**src/rtl/dense_pkg.sv**
```systemverilog
// Shared types and elaboration-time helpers for the dense-layer lane serializer.
// Per-lane width/shift tables are packed 8 bits per lane, lane 0 at the LSBs.
package dense_pkg;

  localparam int MAX_LANES = 256;
  localparam int TABLE_W   = 8 * MAX_LANES;

  typedef enum logic {
    ST_IDLE = 1'b0,
    ST_SEND = 1'b1
  } state_e;

  // Bit offset of lane i inside the packed input frame.
  function automatic int lane_offset(input logic [TABLE_W-1:0] widths, input int i);
    int off;
    off = 0;
    for (int k = 0; k < MAX_LANES; k++) begin
      if (k < i) off += int'(widths[8*k +: 8]);
    end
    return off;
  endfunction

  function automatic int sum_widths(input logic [TABLE_W-1:0] widths, input int n);
    return lane_offset(widths, n);
  endfunction

  function automatic int clog2(input int v);
    int r;
    r = 0;
    for (int k = 0; k < 31; k++) begin
      if ((1 << k) < v) r = k + 1;
    end
    return r;
  endfunction

endpackage

```
**src/rtl/dense_lane_align.sv**
```systemverilog
// Aligns one lane to the common fixed-point format: extend to LANE_W, then
// shift left to restore the LSBs the core dropped. Pure wiring.
module dense_lane_align #(
  parameter int WIDTH  = 8,
  parameter int SHIFT  = 0,
  parameter int LANE_W = 8,
  parameter bit SIGNED = 1'b1
) (
  input  logic [WIDTH-1:0]  lane_in,
  output logic [LANE_W-1:0] lane_out
);

  logic [LANE_W-1:0] ext;

  if (SIGNED) begin : g_sext
    assign ext = LANE_W'(signed'(lane_in));
  end else begin : g_zext
    assign ext = LANE_W'(lane_in);
  end

  assign lane_out = ext << SHIFT;

endmodule

```
**src/rtl/dense_lane_serializer.sv**
```systemverilog
// Captures one packed variable-width result frame, aligns every lane and
// streams the lanes out as fixed-size beats over a valid/ready bus.
module dense_lane_serializer
  import dense_pkg::*;
#(
  parameter int                   N_LANES        = 32,
  parameter int                   LANE_W         = 47,
  parameter int                   LANES_PER_BEAT = 4,
  parameter logic [8*N_LANES-1:0] LANE_WIDTHS    = {32{8'd43}},
  parameter logic [8*N_LANES-1:0] LANE_SHIFTS    = {32{8'd4}},
  parameter bit                   SIGNED         = 1'b1,
  localparam int IN_W       = sum_widths(TABLE_W'(LANE_WIDTHS), N_LANES),
  localparam int NUM_BEATS  = (LANES_PER_BEAT > 0) ?
                              (N_LANES + LANES_PER_BEAT - 1) / LANES_PER_BEAT : 1,
  localparam int BEAT_IDX_W = (clog2(NUM_BEATS) > 0) ? clog2(NUM_BEATS) : 1
) (
  input  logic                               clk,
  input  logic                               rst_n,
  input  logic                               in_valid,
  output logic                               in_ready,
  input  logic [IN_W-1:0]                    in_data,
  output logic                               out_valid,
  input  logic                               out_ready,
  output logic [LANES_PER_BEAT*LANE_W-1:0]   out_data,
  output logic                               out_last,
  output logic [BEAT_IDX_W-1:0]              out_beat
);

  localparam int BEAT_W  = LANES_PER_BEAT * LANE_W;
  localparam int FRAME_W = N_LANES * LANE_W;
  localparam int PAD_W   = NUM_BEATS * BEAT_W;
  localparam logic [TABLE_W-1:0] WIDTHS_T = TABLE_W'(LANE_WIDTHS);
  localparam logic [TABLE_W-1:0] SHIFTS_T = TABLE_W'(LANE_SHIFTS);

  if (LANES_PER_BEAT == 0) begin : g_bad_lpb
    $error("LANES_PER_BEAT must be non-zero");
  end
  if (N_LANES == 0 || N_LANES > MAX_LANES) begin : g_bad_lanes
    $error("N_LANES=%0d outside 1..%0d", N_LANES, MAX_LANES);
  end

  logic [FRAME_W-1:0]    aligned;
  logic [FRAME_W-1:0]    frame_q;
  logic [PAD_W-1:0]      padded;
  logic [BEAT_IDX_W-1:0] beat_idx, beat_d;
  state_e                state_q, state_d;
  logic                  load;
  logic                  is_last;

  for (genvar i = 0; i < N_LANES; i++) begin : g_lane
    localparam int W   = int'(WIDTHS_T[8*i +: 8]);
    localparam int S   = int'(SHIFTS_T[8*i +: 8]);
    localparam int OFF = lane_offset(WIDTHS_T, i);
    if (W == 0 || W + S > LANE_W) begin : g_bad
      $error("lane %0d: width %0d shift %0d does not fit LANE_W %0d", i, W, S, LANE_W);
    end else begin : g_ok
      dense_lane_align #(
        .WIDTH (W),
        .SHIFT (S),
        .LANE_W(LANE_W),
        .SIGNED(SIGNED)
      ) u_align (
        .lane_in (in_data[OFF +: W]),
        .lane_out(aligned[i*LANE_W +: LANE_W])
      );
    end
  end

  // Lanes past N_LANES in the final beat read as zero via the padding.
  assign padded  = PAD_W'(frame_q);
  assign is_last = (beat_idx == BEAT_IDX_W'(NUM_BEATS - 1));

  // NOTE: every output of this block gets a default first, so no path leaves
  // a variable unassigned and no latch is inferred.
  always_comb begin
    state_d   = state_q;
    beat_d    = beat_idx;
    load      = 1'b0;
    in_ready  = 1'b0;
    out_valid = 1'b0;
    unique case (state_q)
      ST_IDLE: begin
        in_ready = 1'b1;
        if (in_valid) begin
          load    = 1'b1;
          beat_d  = '0;
          state_d = ST_SEND;
        end
      end
      ST_SEND: begin
        out_valid = 1'b1;
        if (out_ready) begin
          if (!is_last) begin
            beat_d = beat_idx + BEAT_IDX_W'(1);
          end else begin
            in_ready = 1'b1;
            beat_d   = '0;
            if (in_valid) load    = 1'b1;
            else          state_d = ST_IDLE;
          end
        end
      end
      default: state_d = ST_IDLE;
    endcase
  end

  always_comb begin
    out_data = '0;
    if (state_q == ST_SEND) out_data = padded[int'(beat_idx)*BEAT_W +: BEAT_W];
  end

  assign out_last = (state_q == ST_SEND) && is_last;
  assign out_beat = beat_idx;

  // NOTE: state uses non-blocking assignments; the frame buffer is reset too,
  // so out_data is defined as zero straight out of reset.
  always_ff @(posedge clk or negedge rst_n) begin
    if (!rst_n) begin
      state_q  <= ST_IDLE;
      beat_idx <= '0;
      frame_q  <= '0;
    end else begin
      state_q  <= state_d;
      beat_idx <= beat_d;
      if (load) frame_q <= aligned;
    end
  end

endmodule

```
**config.mk**
```make
export PLATFORM = ihp-sg13g2
export DESIGN_NAME = dense_lane_serializer
export DESIGN_NICKNAME = d
export VERILOG_FILES = /design/src/rtl/dense_pkg.sv /design/src/rtl/dense_lane_align.sv /design/src/rtl/dense_lane_serializer.sv
export SDC_FILE = /design/constraint.sdc
export NUM_CORES = 2
export LEC_CHECK = 0
export BUFFER_PORTS_ARGS = -buffer_cell sg13g2_buf_2
export CORE_AREA = 18 18 520 523
export CTS_CLUSTER_DIAMETER = 60
export CTS_CLUSTER_SIZE = 8
export DETAILED_ROUTE_END_ITERATION = 16
export DIE_AREA = 0 0 538 541
export PLACE_DENSITY = 0.82
export SKIP_LAST_GASP = 1
export SLEW_MARGIN = 40
export SYNTH_ARGS = -nofsm -noshare
export SYNTH_HDL_FRONTEND = slang
export SYNTH_SLANG_ARGS = --single-unit
```
**constraint.sdc**
```tcl
create_clock -name clk -period 1.14 [get_ports clk]
set_input_delay 0.057 -clock clk [delete_from_list [all_inputs] [get_ports clk]]
set_output_delay 0.057 -clock clk [all_outputs]
set_load 0.05 [all_outputs]
```
==> summary.md <==
| Metric | Value |
|---|---|
| Vias in the first global route | between 50000 and 60000 |
| Die W | around 540 um |
| Seq/Total Area, Yosys | 0.585 |
| Final instance area | around 180000 sq um |
| Metal2 WL | 232000 um |
| VDD IR max | between 30 and 40 mV |
| Via density | between 8 and 9 |
| Initial drt markers | between 9000 and 10000 |
| Largest net degree at the start of global routing | 17 |
| Post-route core utilization | 0.726 |
| Max Cap Viol | 0 |
| Hold EP | frame_q[1253] |
| R2R Setup Slk | -0.71 ns |
| First-pass GRT wire length | ~630000 um |
| Clock Pin Slew Worst Setup and Hold Paths | around 0.03 ns |
| Die area | around 290000 sq um |
| Slew Viols, Final | 0 |
| Number of fill cells | between 7000 and 8000 |
| Sequential Area | slightly below 70000 sq um |
| Initial core utilization | 0.458 |
| Worst min path class | in -> reg |
| Worst hold path cell count | 3 |
| Tapcells | 0 |
| Worst-Margin Slew | approximately 0.34 ns |
| Final setup vio count | between 1500 and 2000 |
| CTS Buf Count | approximately 230 |
| Final Cycle Share | 1.65 |
| Mapped Cells | approximately 4000 |
| Pre-CTS setup slack | -0.739 ns |
| Power Density | roughly 1500 nW/um^2 |
| CTS Sinks | about 1400 |
| Hold_sp | in_data[1145] |
| Hold Vio Cnt, Final | 0 |
| Clk buf depth | 4 |
| CP max FO | 4 |
| HPWL Detailed | about 280000 um |
| Post-synth top cells | 1380 x dfrbpq_1, 1376 x mux2_1, 344 x mux4_1 |
| Area share of the largest cell type after synthesis | 0.585 |
| Post-synth cell types | 20 |
| IO Count | about 1600 |
| Worst rel slew slack | 0.866 |
| Post-layout minimum cycle time | about 1.9 ns |
| Worst Setup Start Kind | register |
| WL final | between 500000 and 600000 um |
| DR WL/cell | between 60 and 70 um |
| Metal4 wire length | ~90000 um |
| Root Driver | buf_16 |
| Placed inst area | roughly 140000 sq um |
| CP endpoint kind | primary output |
| Top_reg_cell synth | dfrbpq_1 |
| First-pass DRT Iterations | 5 |
| Crit path DAT | ~1.8 ns |
| RSZ-0062 raised after global routing | yes |
| Crit Path Category | reg -> out |
| Area contributors post-synth | dfrbpq_1 58%, mux2_1 22%, mux4_1 11% |
| Post-synth top area cell | dfrbpq_1 |
| Count leader, synth | dfrbpq_1 |
| Fmax | roughly 0.53 GHz |
| Worst Skew | a little over 0.03 ns |
| Max-fanout violation count | 1 |
| Row count | 133 |
| GP Congestion | roughly 0.69 |
| Synth warn | 1 |
| Initial antenna violation count | 19 |
| Fin nets | approximately 9400 |
| CTS tree | done |
| Remaining global-route overflow | 0 |
| Fin cells | just over 8000 |
| Height of the die | 541 um |
| RR Endpoint | frame_q[1101] |
| Multi-input gate area | 44000 sq um |
| Leakage | 7020 nW |
| Worst r2r src | out_beat[2] |
| Buffers on Ports | 1557 |
| DRC | 0 |
| Reg2reg path depth | 11 |
| Final worst slack | -0.746 ns |
| Metal3 WL | between 200000 and 250000 um |
| Syn Area/Cell | ~30 sq um |
| Seq cells post-synth | around 1400 |
| Outcome | finished with violations |
| Failing checks | max-fanout violations, negative setup slack |
| Vias | roughly 66000 |
| Fraction of final layout cells sized beyond drive strength 1 | 0.342 |
| Core Area | roughly 250000 sq um |
| Power, Total | 280 mW |
| Final ANT Viol Nets | 0 |
| Worst-Skew Late Latency | approximately 0.46 ns |
| Layout area overhead | 58.4% |
| Cell area after synthesis | roughly 120000 sq um |
| Gr usage total | 0.201 |
| Htree depth | 5 |
| Required time of the worst setup path | between 1 and 1.5 ns |
| Post-Place Cells | approximately 6100 |
cell usage in the layout (no fill, tap or decap):
cell	instances
buf_4	77
nand4_1	1
inv_4	4
nand2b_2	16
antennanp	5
inv_1	15
tielo	16
nand2b_1	156
xnor2_1	1
o21ai_1	3
dlygate4sd3_1	1576
buf_1	365
buf_2	1591
buf_16	394
nand2_1	77
and4_2	1
inv_2	5
xor2_1	2
a21oi_2	173
mux2_2	5
mux2_1	1371
mux4_1	344
nand3_1	4
dfrbpq_2	3
dfrbpq_1	1377
buf_8	398
nand2_2	98
worst max path at each step:
stage / cells past startpoint / startpoint / slack [ns] / endpoint
5_1_grt: 9 / out_beat[1] / -0.93 / out_data[105]
2_1_floorplan: 8 / out_beat[0] / -0.11 / frame_q[121]
3_3_place_gp: 7 / out_beat[1] / -0.31 / out_data[131]
3_5_place_dp: 9 / out_beat[1] / -0.74 / frame_q[702]
4_1_cts: 9 / out_beat[1] / -0.79 / out_data[43]
6_report: 10 / out_beat[1] / -0.75 / out_data[148]
flip-flops by register name (all words and copies together) (netlist names):
signal    cells
state_q       1
out_beat      3
frame_q    1376
where the power goes:
part | internal, mW | total [mW] | switching (mW)
Clock | 31.7 | 50.0 | 18.3
Combinational | 61.5 | 116 | 54.8
Sequential | 98.5 | 114 | 15.5
stage by stage:
stage	hold WS, ns	TNS [ns]
floorplan	0.154	-116.72
global placement	0.245	-289.24
detailed placement	0.246	-366.42
CTS	-0.306	-562.92
global route	-0.0242	-847.04
finish	0.173	-700.26
repair_timing:
item,4_1_cts,5_1_grt
hold buffers,1283,293
endpoints found under the hold margin,1399,295
setup buffers,51,99
gates resized for setup,565,315
endpoints found under the setup margin,1535,1554
pin swaps,88,99
cells by family (layout without fill, tap and decap cells):
group / after synthesis / count (layout) / synth area share
flip-flops: 1380 / 1380 / 0.585
buffers and inverters: 323 / 4425 / 0.0466
XOR/XNOR: 3 / 3 / 0.000377
AO/OA/AOI/OAI: 176 / 176 / 0.0139
multiplexers: 1720 / 1720 / 0.329
other: 1 / 21 / 0.0000628
AND/OR/NAND/NOR: 353 / 353 / 0.0250
routing by layer:
| metal | GRT usage | part of all wire |
|---|---|---|
| Metal2 | 0.476 | 0.43 |
| Metal3 | 0.298 | 0.39 |
| Metal4 | 0.0437 | 0.17 |
| Metal5 | 0.00357 | 0.0099 |
final cells by class:
type                    instances  share of cell area
diodes                          5            0.000149
clock buffers                 249              0.0613
clock inverters                22            0.000822
inverters                       2           0.0000595
multi-input cells            2252               0.240
flip-flops and latches       1380               0.369
tie cells                      16            0.000634
repair buffers               4152               0.327
critical path, stage by stage, from the launching register on:
cell,delay [ns]
dfrbpq_2,0.24
buf_8,0.11
buf_8,0.07
buf_16,0.08
buf_16,0.08
buf_2,0.09
buf_16,0.08
mux4_1,0.24
nand2b_1,0.14
a21oi_2,0.13
buf_8,0.12
No activity file was read; power rests on OpenSTA's default activity.
